<file path="config.mk">
export PLATFORM = ihp-sg13g2
export DESIGN_NAME = sram_port_arbiter_flat
export DESIGN_NICKNAME = d
export VERILOG_FILES = /design/src/rtl/tpu_mem_pkg.sv /design/src/rtl/sram_port_arbiter_if.sv /design/src/rtl/rr_arbiter.sv /design/src/rtl/sram_port_arbiter.sv /design/src/flat_wrapper.sv
export SDC_FILE = /design/constraint.sdc
export NUM_CORES = 1
export LEC_CHECK = 0
export BUFFER_PORTS_ARGS = -buffer_cell sg13g2_buf_2
export CAP_MARGIN = 40
export CORE_ASPECT_RATIO = 0.9
export CORE_MARGIN = 35
export CORE_UTILIZATION = 43
export CTS_BUF_LIST = sg13g2_buf_4
export CTS_CLUSTER_DIAMETER = 50
export CTS_CLUSTER_SIZE = 8
export DETAILED_ROUTE_END_ITERATION = 10
export PLACE_DENSITY = 0.81
export SLEW_MARGIN = 20
export SYNTH_ARGS = -nofsm -noshare
export SYNTH_HDL_FRONTEND = slang
export SYNTH_SLANG_ARGS = --single-unit
</file>
<file path="constraint.sdc">
create_clock -name clk -period 1.45 [get_ports clk]
set_input_delay 0.0725 -clock clk [delete_from_list [all_inputs] [get_ports clk]]
set_output_delay 0.0725 -clock clk [all_outputs]
set_load 0.01 [all_outputs]
</file>
<file path="src/rtl/tpu_mem_pkg.sv">
// Shared constants for the TPU memory-side blocks.
//   ST_IDLE / ST_BURST : arbiter FSM state encoding
//   SRAM_WIDTH / SRAM_DEPTH : default SRAM geometry
//   idx_w() : width of an index into n items (at least 1 bit)
package tpu_mem_pkg;

  localparam logic ST_IDLE  = 1'b0;
  localparam logic ST_BURST = 1'b1;

  localparam int SRAM_WIDTH = 16;
  localparam int SRAM_DEPTH = 1024;

  typedef enum logic {
    S_IDLE  = ST_IDLE,
    S_BURST = ST_BURST
  } arb_state_e;

  function automatic int idx_w(input int n);
    return (n > 1) ? $clog2(n) : 1;
  endfunction

endpackage

</file>
<file path="src/rtl/sram_port_arbiter_if.sv">
// Requester-side handshake bus plus SRAM-side bus of the port arbiter.
//   req_*  : per-requester beats, packed, requester i at [i*W +: W]
//   rsp_*  : one-hot read return and shared read data
//   mem_*  : single-port SRAM access (read data valid one cycle later)
// slave  : arbiter side; master : requesters + SRAM side.
interface sram_port_arbiter_if
  import tpu_mem_pkg::*;
#(
  parameter int NREQ  = 3,
  parameter int WIDTH = SRAM_WIDTH,
  parameter int AW    = $clog2(SRAM_DEPTH)
);
  logic [NREQ-1:0]       req_valid;
  logic [NREQ-1:0]       req_ready;
  logic [NREQ-1:0]       req_we;
  logic [NREQ-1:0]       req_last;
  logic [NREQ*AW-1:0]    req_addr;
  logic [NREQ*WIDTH-1:0] req_wdata;
  logic [NREQ-1:0]       rsp_valid;
  logic [WIDTH-1:0]      rsp_rdata;
  logic                  mem_en;
  logic                  mem_we;
  logic [AW-1:0]         mem_addr;
  logic [WIDTH-1:0]      mem_wdata;
  logic [WIDTH-1:0]      mem_rdata;

  modport slave (
    input  req_valid, req_we, req_last, req_addr, req_wdata, mem_rdata,
    output req_ready, rsp_valid, rsp_rdata, mem_en, mem_we, mem_addr, mem_wdata
  );

  modport master (
    output req_valid, req_we, req_last, req_addr, req_wdata, mem_rdata,
    input  req_ready, rsp_valid, rsp_rdata, mem_en, mem_we, mem_addr, mem_wdata
  );
endinterface

</file>
<file path="src/rtl/rr_arbiter.sv">
// Stateless round-robin pick.
//   req        : request vector
//   last_owner : index of the previous winner; search starts just after it
//   gnt        : one-hot grant (zero when no request)
//   gnt_idx    : encoded grant index (0 when no request)
module rr_arbiter
  import tpu_mem_pkg::*;
#(
  parameter  int NREQ = 3,
  localparam int IW   = idx_w(NREQ)
) (
  input  logic [NREQ-1:0] req,
  input  logic [IW-1:0]   last_owner,
  output logic [NREQ-1:0] gnt,
  output logic [IW-1:0]   gnt_idx
);

  always_comb begin
    int   idx;
    logic found;
    gnt     = '0;
    gnt_idx = '0;
    found   = 1'b0;
    idx     = 0;
    // Scan last_owner+1 .. last_owner+NREQ, wrapping, first hit wins.
    for (int k = 1; k <= NREQ; k++) begin
      idx = int'(last_owner) + k;
      if (idx >= NREQ) idx = idx - NREQ;
      if (!found && req[idx]) begin
        found    = 1'b1;
        gnt[idx] = 1'b1;
        gnt_idx  = IW'(idx);
      end
    end
  end

endmodule

</file>
<file path="src/rtl/sram_port_arbiter.sv">
// Shares one single-port SRAM among NREQ requesters with round-robin
// arbitration and locked bursts (ended by req_last or MAX_BURST beats).
//   clk, rst : clock, synchronous active-high reset
//   bus      : requester handshake + SRAM bus (slave side)
//   busy     : burst in progress or read response pending
module sram_port_arbiter
  import tpu_mem_pkg::*;
#(
  parameter  int NREQ      = 3,
  parameter  int WIDTH     = SRAM_WIDTH,
  parameter  int DEPTH     = SRAM_DEPTH,
  parameter  int MAX_BURST = 16,
  localparam int AW        = $clog2(DEPTH)
) (
  input  logic              clk,
  input  logic              rst,
  sram_port_arbiter_if.slave bus,
  output logic              busy
);

  localparam int IW = idx_w(NREQ);
  localparam int CW = $clog2(MAX_BURST) + 1;

  arb_state_e      state;
  logic [IW-1:0]   owner, last_owner;
  logic [CW-1:0]   beat_cnt, beat_nxt;
  logic [NREQ-1:0] rsp_oh;

  logic [NREQ-1:0] arb_gnt, ready;
  logic [IW-1:0]   arb_idx, sel;
  logic            xfer, sel_we, sel_last;

  rr_arbiter #(.NREQ(NREQ)) u_rr (
    .req        (bus.req_valid),
    .last_owner (last_owner),
    .gnt        (arb_gnt),
    .gnt_idx    (arb_idx)
  );

  // During a burst the owner keeps the port even while it idles.
  assign sel = (state == S_BURST) ? owner : arb_idx;

  always_comb begin
    ready = '0;
    if (!rst) begin
      if (state == S_IDLE) ready = arb_gnt;
      else                 ready[owner] = bus.req_valid[owner];
    end
  end

  assign xfer     = |(ready & bus.req_valid);
  assign sel_we   = bus.req_we[sel];
  assign sel_last = bus.req_last[sel];
  assign beat_nxt = beat_cnt + CW'(1);

  assign bus.req_ready = ready;
  assign bus.mem_en    = xfer;
  assign bus.mem_we    = sel_we;
  assign bus.mem_addr  = bus.req_addr[int'(sel)*AW +: AW];
  assign bus.mem_wdata = bus.req_wdata[int'(sel)*WIDTH +: WIDTH];

  // SRAM read data is already registered; just steer it and hold 0 otherwise.
  assign bus.rsp_valid = rsp_oh;
  assign bus.rsp_rdata = (|rsp_oh) ? bus.mem_rdata : '0;
  assign busy          = (state == S_BURST) | (|rsp_oh);

  always_ff @(posedge clk) begin
    if (rst) begin
      state      <= S_IDLE;
      owner      <= '0;
      last_owner <= IW'(NREQ - 1);
      beat_cnt   <= '0;
      rsp_oh     <= '0;
    end else begin
      rsp_oh <= (xfer && !sel_we) ? (NREQ'(1) << sel) : '0;
      case (state)
        S_IDLE: begin
          if (xfer) begin
            if (sel_last || MAX_BURST == 1) begin
              last_owner <= sel;
            end else begin
              state    <= S_BURST;
              owner    <= sel;
              beat_cnt <= CW'(1);
            end
          end
        end
        S_BURST: begin
          if (xfer) begin
            // Cap release is silent: the requester's next beat re-arbitrates.
            if (sel_last || beat_nxt == CW'(MAX_BURST)) begin
              state      <= S_IDLE;
              last_owner <= owner;
              beat_cnt   <= '0;
            end else begin
              beat_cnt <= beat_nxt;
            end
          end
        end
        default: state <= S_IDLE;
      endcase
    end
  end

endmodule

</file>
<file path="src/flat_wrapper.sv">
// flat-port wrapper written by rule: the top's interface ports become plain ports
module sram_port_arbiter_flat import tpu_mem_pkg::*;
#(
  parameter  int NREQ      = 3,
  parameter  int WIDTH     = SRAM_WIDTH,
  parameter  int DEPTH     = SRAM_DEPTH,
  parameter  int MAX_BURST = 16,
  localparam int AW        = $clog2(DEPTH)
)
  (clk, rst, busy, bus_req_valid, bus_req_we, bus_req_last, bus_req_addr, bus_req_wdata, bus_mem_rdata, bus_req_ready, bus_rsp_valid, bus_rsp_rdata, bus_mem_en, bus_mem_we, bus_mem_addr, bus_mem_wdata);
  sram_port_arbiter_if #(.NREQ(NREQ), .WIDTH(WIDTH), .AW((10))) bus_i ();
  input  logic clk;
  input  logic rst;
  output logic busy;
  input wire logic [$bits(bus_i.req_valid)-1:0] bus_req_valid;
  input wire logic [$bits(bus_i.req_we)-1:0] bus_req_we;
  input wire logic [$bits(bus_i.req_last)-1:0] bus_req_last;
  input wire logic [$bits(bus_i.req_addr)-1:0] bus_req_addr;
  input wire logic [$bits(bus_i.req_wdata)-1:0] bus_req_wdata;
  input wire logic [$bits(bus_i.mem_rdata)-1:0] bus_mem_rdata;
  output wire logic [$bits(bus_i.req_ready)-1:0] bus_req_ready;
  output wire logic [$bits(bus_i.rsp_valid)-1:0] bus_rsp_valid;
  output wire logic [$bits(bus_i.rsp_rdata)-1:0] bus_rsp_rdata;
  output wire logic [$bits(bus_i.mem_en)-1:0] bus_mem_en;
  output wire logic [$bits(bus_i.mem_we)-1:0] bus_mem_we;
  output wire logic [$bits(bus_i.mem_addr)-1:0] bus_mem_addr;
  output wire logic [$bits(bus_i.mem_wdata)-1:0] bus_mem_wdata;
  assign bus_i.req_valid = bus_req_valid;
  assign bus_i.req_we = bus_req_we;
  assign bus_i.req_last = bus_req_last;
  assign bus_i.req_addr = bus_req_addr;
  assign bus_i.req_wdata = bus_req_wdata;
  assign bus_i.mem_rdata = bus_mem_rdata;
  assign bus_req_ready = bus_i.req_ready;
  assign bus_rsp_valid = bus_i.rsp_valid;
  assign bus_rsp_rdata = bus_i.rsp_rdata;
  assign bus_mem_en = bus_i.mem_en;
  assign bus_mem_we = bus_i.mem_we;
  assign bus_mem_addr = bus_i.mem_addr;
  assign bus_mem_wdata = bus_i.mem_wdata;
  sram_port_arbiter #(.NREQ(NREQ), .WIDTH(WIDTH), .DEPTH(DEPTH), .MAX_BURST(MAX_BURST)) u_core (.clk(clk), .rst(rst), .bus(bus_i), .busy(busy));
endmodule
</file>
## After elaboration in Yosys (flattened, before gate mapping)

Index checks and enable logic that the tools add are counted.

- Magnitude comparators: 12
- Bitwise gates (word level): 8
- Add/subtract/negate cells: 7
- Multiply operators: 1
- Reductions and logical operators: 17
- Equality and inequality tests: 6
- Divide/modulo/power cells: 0
- Multiplexer cells: 53
- Shift operators: 3

Operator list:

| kind | number |
|---|---|
| $ge A32 B1 Y1 const B | 3 |
| $lt A32 B4 Y1 const B | 3 |
| $mux W32 | 3 |
| $shiftx A48 B7 Y16 | 1 |
| $ge A32 B3 Y1 const B | 1 |
| $shiftx A30 B32 Y10 | 1 |
| $sub A32 B3 Y32 const B | 1 |
| $mux W5 | 4 |
| $mux W1 | 19 |
| $mux W16 | 1 |
| $mux W2 | 8 |
| $mux W3 | 5 |
| $bmux W1 S2 | 6 |
| $pmux W5 S2 | 1 |
| $demux W1 S2 | 4 |
| $sub A3 B2 Y4 const B | 2 |
| $logic_and A1 B1 Y1 | 7 |
| $add A2 B2 Y3 const B | 2 |
| $and A3 B3 Y3 | 2 |
| $ge A3 B2 Y1 const B | 2 |
| $lt A2 B3 Y1 const B | 2 |
| $ne A2 B2 Y1 const B | 3 |
| $or A3 B3 Y3 | 2 |
| $reduce_and A3 Y1 | 2 |
| 16 further kinds | 22 |

- Bits in read-only memories: 0
- Flip-flop bits (word level): 13
- Output and inout bits: 51
- Bits in writable memories: 0
- Logic and storage cells: 112
- Bits in latches: 0
- Memories kept: 0

## Depth between registers and ports, before layout

- Word-level depth: 20
- Gate-level depth with buffers: 10

## Cells and area by module

From an unflattened synthesis, not the netlist that was laid out.

- Cells, all modules: 234
- Area total of the unflattened synthesis: 2932.6 um2

By module, submodules not included:

| module | seq. area each (um2) | cells an instance | area each (um2) | times used |
|---|---|---|---|---|
| sram_port_arbiter | 636.9 | 220 | 2802.0 | 1 |
| rr_arbiter | 0.0 | 14 | 130.6 | 1 |

## Worst setup path after synthesis

OpenSTA, ideal clock, no wires.

- Path kind: register -> register
- Start point: register u_core.last_owner[0]
- End point: register u_core.rsp_oh[1], in the netlist u_core.bus.rsp_valid[1]
- Cell stages (with the launch flop): 10
- Slack: 0.234 ns
- Arrival: 1.094 ns
- Data required time: 1.328 ns
- Cell sequence: dfrbpq_1 -> nor2b_2 -> o21ai_1 -> and3_1 -> buf_2 -> buf_8 -> mux2_1 -> a22oi_1 -> inv_1 -> nor2_1

- Longest elaborated chain between the ends: 20
- Elaborated cells between the ends (all ways): 62

RTL lines:

| item | line | text |
|---|---|---|
| start: declaration | sram_port_arbiter.sv:25 | `logic [IW-1:0] owner, last_owner;` |
| start signal: assignment | sram_port_arbiter.sv:71 | `last_owner <= IW'(NREQ - 1);` |
| start signal: assignment | sram_port_arbiter.sv:80 | `last_owner <= sel;` |
| start signal: assignment | sram_port_arbiter.sv:93 | `last_owner <= owner;` |
| $add A2 B1 Y3 | rr_arbiter.sv:27 | `idx = int'(last_owner) + k;` |
| $sub A32 B3 Y32 or $ge A32 B3 Y1 (tied branches) | rr_arbiter.sv:28 | `if (idx >= NREQ) idx = idx - NREQ;` |
| $mux W32 | rr_arbiter.sv:28 |  |
| $bmux W1 S2 | rr_arbiter.sv:29 | `if (!found && req[idx]) begin` |
| $mux W1 (not written as such) (2 in series) | rr_arbiter.sv:29 |  |
| $mux W1 | rr_arbiter.sv:29 |  |
| $logic_not A1 Y1 | rr_arbiter.sv:29 |  |
| $logic_and A1 B1 Y1 | rr_arbiter.sv:29 |  |
| (+4 left out) | n/a |  |
| $mux W2 * | sram_port_arbiter.sv:41 | `assign sel = (state == S_BURST) ? owner : arb_idx;` |
| $bmux W1 S2 * | sram_port_arbiter.sv:52 | `assign sel_we = bus.req_we[sel];` |
| $mux W1 (not written as such) * | sram_port_arbiter.sv:52 |  |
| net bus_mem_we | flat_wrapper.sv:25 | `output wire logic [$bits(bus_i.mem_we)-1:0] bus_mem_we;` |
| $logic_not A1 Y1 * | sram_port_arbiter.sv:75 | `rsp_oh <= (xfer && !sel_we) ? (NREQ'(1) << sel) : '0;` |
| $logic_and A1 B1 Y1 * | sram_port_arbiter.sv:75 |  |
| $not A1 Y1 (no source line) * | n/a |  |
| $reduce_or A2 Y1 (no source line) * | n/a |  |
| end signal: assignment | sram_port_arbiter.sv:75 |  |
| end: declaration | sram_port_arbiter.sv:27 | `logic [NREQ-1:0] rsp_oh;` |

The timed path passes the listed nets; every way through them passes the cells marked *. The select of a mux whose other input is x is not followed.
A chain may end at the register's enable or synchronous reset.

## Worst setup path in the final report

- Start point: register u_core.last_owner[0]
- End point: output bus_mem_wdata[4]

- Longest elaborated chain between the ends: 15
- Elaborated cells between the ends (all ways): 32

RTL lines:

| item | line | text |
|---|---|---|
| $add A2 B1 Y3 | rr_arbiter.sv:27 |  |
| $sub A32 B3 Y32 or $ge A32 B3 Y1 (tied branches) | rr_arbiter.sv:28 |  |
| $mux W32 | rr_arbiter.sv:28 |  |
| $bmux W1 S2 | rr_arbiter.sv:29 |  |
| $mux W1 (not written as such) (2 in series) | rr_arbiter.sv:29 |  |
| $mux W1 | rr_arbiter.sv:29 |  |
| $logic_not A1 Y1 | rr_arbiter.sv:29 |  |
| $logic_and A1 B1 Y1 | rr_arbiter.sv:29 |  |
| $mux W1 | rr_arbiter.sv:29 |  |
| $logic_not A1 Y1 | rr_arbiter.sv:29 |  |
| $logic_and A1 B1 Y1 | rr_arbiter.sv:29 |  |
| $mux W2 * | rr_arbiter.sv:29 |  |
| $mux W2 * | sram_port_arbiter.sv:41 |  |
| $shiftx A48 B7 Y16 * | sram_port_arbiter.sv:60 | `assign bus.mem_wdata = bus.req_wdata[int'(sel)*WIDTH +: WIDTH];` |
| end: declaration | flat_wrapper.sv:27 | `output wire logic [$bits(bus_i.mem_wdata)-1:0] bus_mem_wdata;` |

Mark *: on every way between the ends. The rest lies on a longest branch, timed or not. The select of a mux whose other input is x is not followed.

==> flow_summary.json <==
{
  "status": "complete, but fails checks",
  "violations": "setup timing",
  "cts_hold_buffers": 0,
  "fin_ws_ns": -0.00469,
  "grt_max_degree": 9,
  "rows": 20,
  "startpoint_type": "flip-flop",
  "fin_util": 0.742,
  "yosys.cell_types.count": 30,
  "tap_cells": 0,
  "ctsLongestPathBuffers": 2,
  "hpwlAfterDp_um": 12300,
  "final_cells": 438,
  "drv_fanout": 0,
  "tightest_slew_ns": 0.285,
  "timing.rr.start": "u_core.last_owner[0]$_SDFFE_PP0P_",
  "seq_area_frac_synth": 0.215,
  "wl_per_cell_um": 33.3,
  "synthTopCellsByCount": "inv_1, mux2_1, a22oi_1",
  "crit_path_max_fanout": 7,
  "routed_wl_um": 14600,
  "antenna_found_initial": 0,
  "hold_path_end": "u_core.bus.rsp_valid[0]$_SDFF_PP0_",
  "layout-drive-gt1-share": 0.429,
  "min_path_type": "in2reg",
  "stdcell_area_mm2": 0.00490,
  "peakVddDrop_uv": 7450,
  "power.density_mw_per_mm2": 441,
  "critical_path_class": "reg2out",
  "whs_ns": 0.0302,
  "hold_start": "bus_req_we[0]",
  "drt_first_pass_iters": 4,
  "clock-sinks": 13,
  "crit_path_end_kind": "output port",
  "cts-root-buf": "buf_4",
  "rsz0062_at_grt": "yes",
  "clock_latency_ns": 0.18,
  "routed-via-count": 2515,
  "grt_overflow": 0,
  "place.gp.congestion": 0.636,
  "viasPerCell": 5.74,
  "critPathArrivalTime_ns": 1.38,
  "die_area_mm2": 0.0234,
  "ios": 156,
  "ant_nets": 0,
  "synth.largest_area_cell": "dfrbpq_1",
  "path_cells": "nor2b_2, a221oi_1, nor2_2, buf_2, buf_8, buf_1, a22oi_1, inv_1, buf_2",
  "area_growth_pct": 65.6,
  "cpPeakStageDelay_ns": 0.22,
  "critPathMostFrequentCell": "buf_2",
  "period_needed_ns": 1.45,
  "ys_ff_latch": 13,
  "fin_nets": 544,
  "synth.area.top_cells": "dfrbpq_1, mux2_1, a22oi_1",
  "die_h_um": 149,
  "required_ns": 1.38,
  "leakage_nw": 144,
  "r2r-end": "u_core.beat_cnt[3]$_SDFFE_PP0P_",
  "clk_pin_slew_ns": 0.05,
  "coreArea_mm2": 0.00660,
  "slew_violations": 0,
  "htree_levels": 1,
  "tns_ns": -0.00469,
  "yosysWarnings": 1,
  "synth_area_mm2": 0.00296,
  "grt_pass1_wl_um": 17900,
  "dp.cells": 415,
  "crit_slowest_cell": "dfrbpq_2",
  "grt_pass1_vias": 2243,
  "slew_headroom": 0.886,
  "diodes": 0,
  "die_w_um": 157,
  "synth_most_common_cell": "inv_1",
  "initial_core_util": 0.448,
  "portBuffers": 155,
  "reg2regPathDepth": 8,
  "drc": 0,
  "reg2reg_slack_ns": 0.04,
  "max_freq_ghz": 0.687,
  "hold_viol": 0,
  "synth_top_area_frac": 0.215,
  "cts_buffers": 3,
  "drv_cap": 0,
  "grt_usage": 0.0728,
  "syn_inst": 240,
  "drtIter0Drc": 247,
  "hold_path_depth": 2,
  "final-setup-viol-count": 1,
  "min_period_over_period": 1.00,
  "syn_avg_cell_area_um2": 12.3,
  "dpl_cell_area_mm2": 0.00448,
  "cts_tree": "built",
  "ys.flop_type": "dfrbpq_1",
  "fin_skew_ns": 0.00535
}
[kinds of logic after synthesis]
logic type | share of synthesized area
and+or+nand+nor | 0.259
AOI/OAI and AO/OA | 0.216
buffers and inverters | 0.129
muxes | 0.178
DFF | 0.215
other | 0.00245
[worst max path at each step]
stage | from | end | slack [ns]
2_1_floorplan | u_core.last_owner[0]$_SDFFE_PP0P_ | u_core.bus.rsp_valid[1]$_SDFF_PP0_ | 0.23
3_3_place_gp | u_core.last_owner[1]$_SDFFE_PP1P_ | u_core.last_owner[0]$_SDFFE_PP0P_ | 0.08
3_5_place_dp | u_core.last_owner[1]$_SDFFE_PP1P_ | u_core.last_owner[0]$_SDFFE_PP0P_ | 0.03
4_1_cts | u_core.last_owner[0]$_SDFFE_PP0P_ | bus_mem_we | 0.005
5_1_grt | u_core.last_owner[0]$_SDFFE_PP0P_ | bus_mem_wdata[4] | -0.08
6_report | u_core.last_owner[0]$_SDFFE_PP0P_ | bus_mem_wdata[4] | -0.005
[sequential cells by signal, indices dropped and copies added (netlist names)]
register              flops
u_core.state              1
u_core.owner              2
u_core.last_owner         2
u_core.beat_cnt           5
u_core.bus.rsp_valid      3
[critical path: cells and delay by family, from the launching register on]
| family | cells | cell delay [ns] |
|---|---|---|
| compound gates | 2 | 0.33 |
| buf+inv | 5 | 0.43 |
| simple gates | 2 | 0.22 |
| flops | 1 | 0.22 |
[repair_timing]
item | 4_1_cts | 5_1_grt
pin swaps | 4 | 24
resized for setup | 10 | 28
endpoints found under the setup margin | 26 | 28
hold endpoints to repair | 0 | 0
gates cloned | 0 | 0
setup buffers | 4 | 15
[metrics by stage]
step	power, mW	setup slack [ns]
2_1_floorplan	1.27	0.234
3_3_place_gp	1.74	0.0793
3_5_place_dp	1.76	0.0318
4_1_cts	1.95	0.00461
5_1_grt	2.27	-0.0822
6_report	2.16	-0.00469
[cell usage in the layout, fill, tap and decap left out, types with 2 or more instances in the layout]
master,instances
a21oi_1,10
a21o_1,4
nor2b_1,19
a22oi_1,28
tiehi,13
or2_1,2
and2_1,5
a221oi_1,4
nand2b_1,8
nor3_1,2
buf_1,25
and3_2,2
nand2_1,9
nor2_1,11
nand4_1,5
buf_2,156
nand3_1,6
dfrbpq_1,10
inv_1,40
dfrbpq_2,3
o21ai_1,14
mux2_1,29
nor2_2,2
buf_8,13
nor2b_2,3
nor4_1,3
buf_4,3
[area by class of cell]
type                       instances  area (µm²)
clock inverter                     1        5.44
tie                               13        94.3
multi-input combinational        173        1950
fill                             342        1700
timing repair buffer             195        1950
inverter                          40         220
clock buffer                       3        43.5
sequential                        13         642
[per-layer routing]
layer	global-route usage	share of wire	routed length [µm]
Metal2	0.199	0.55	8060
Metal3	0.102	0.39	5680
Metal4	0	0.057	829
Metal5	0	0	0
[power by group]
part	internal [mW]	switching (mW)	total (mW)
Clock	0.0786	0.0840	0.163
Combinational	0.746	0.692	1.44
Sequential	0.532	0.0308	0.562
(Power assumes the default switching activity.)
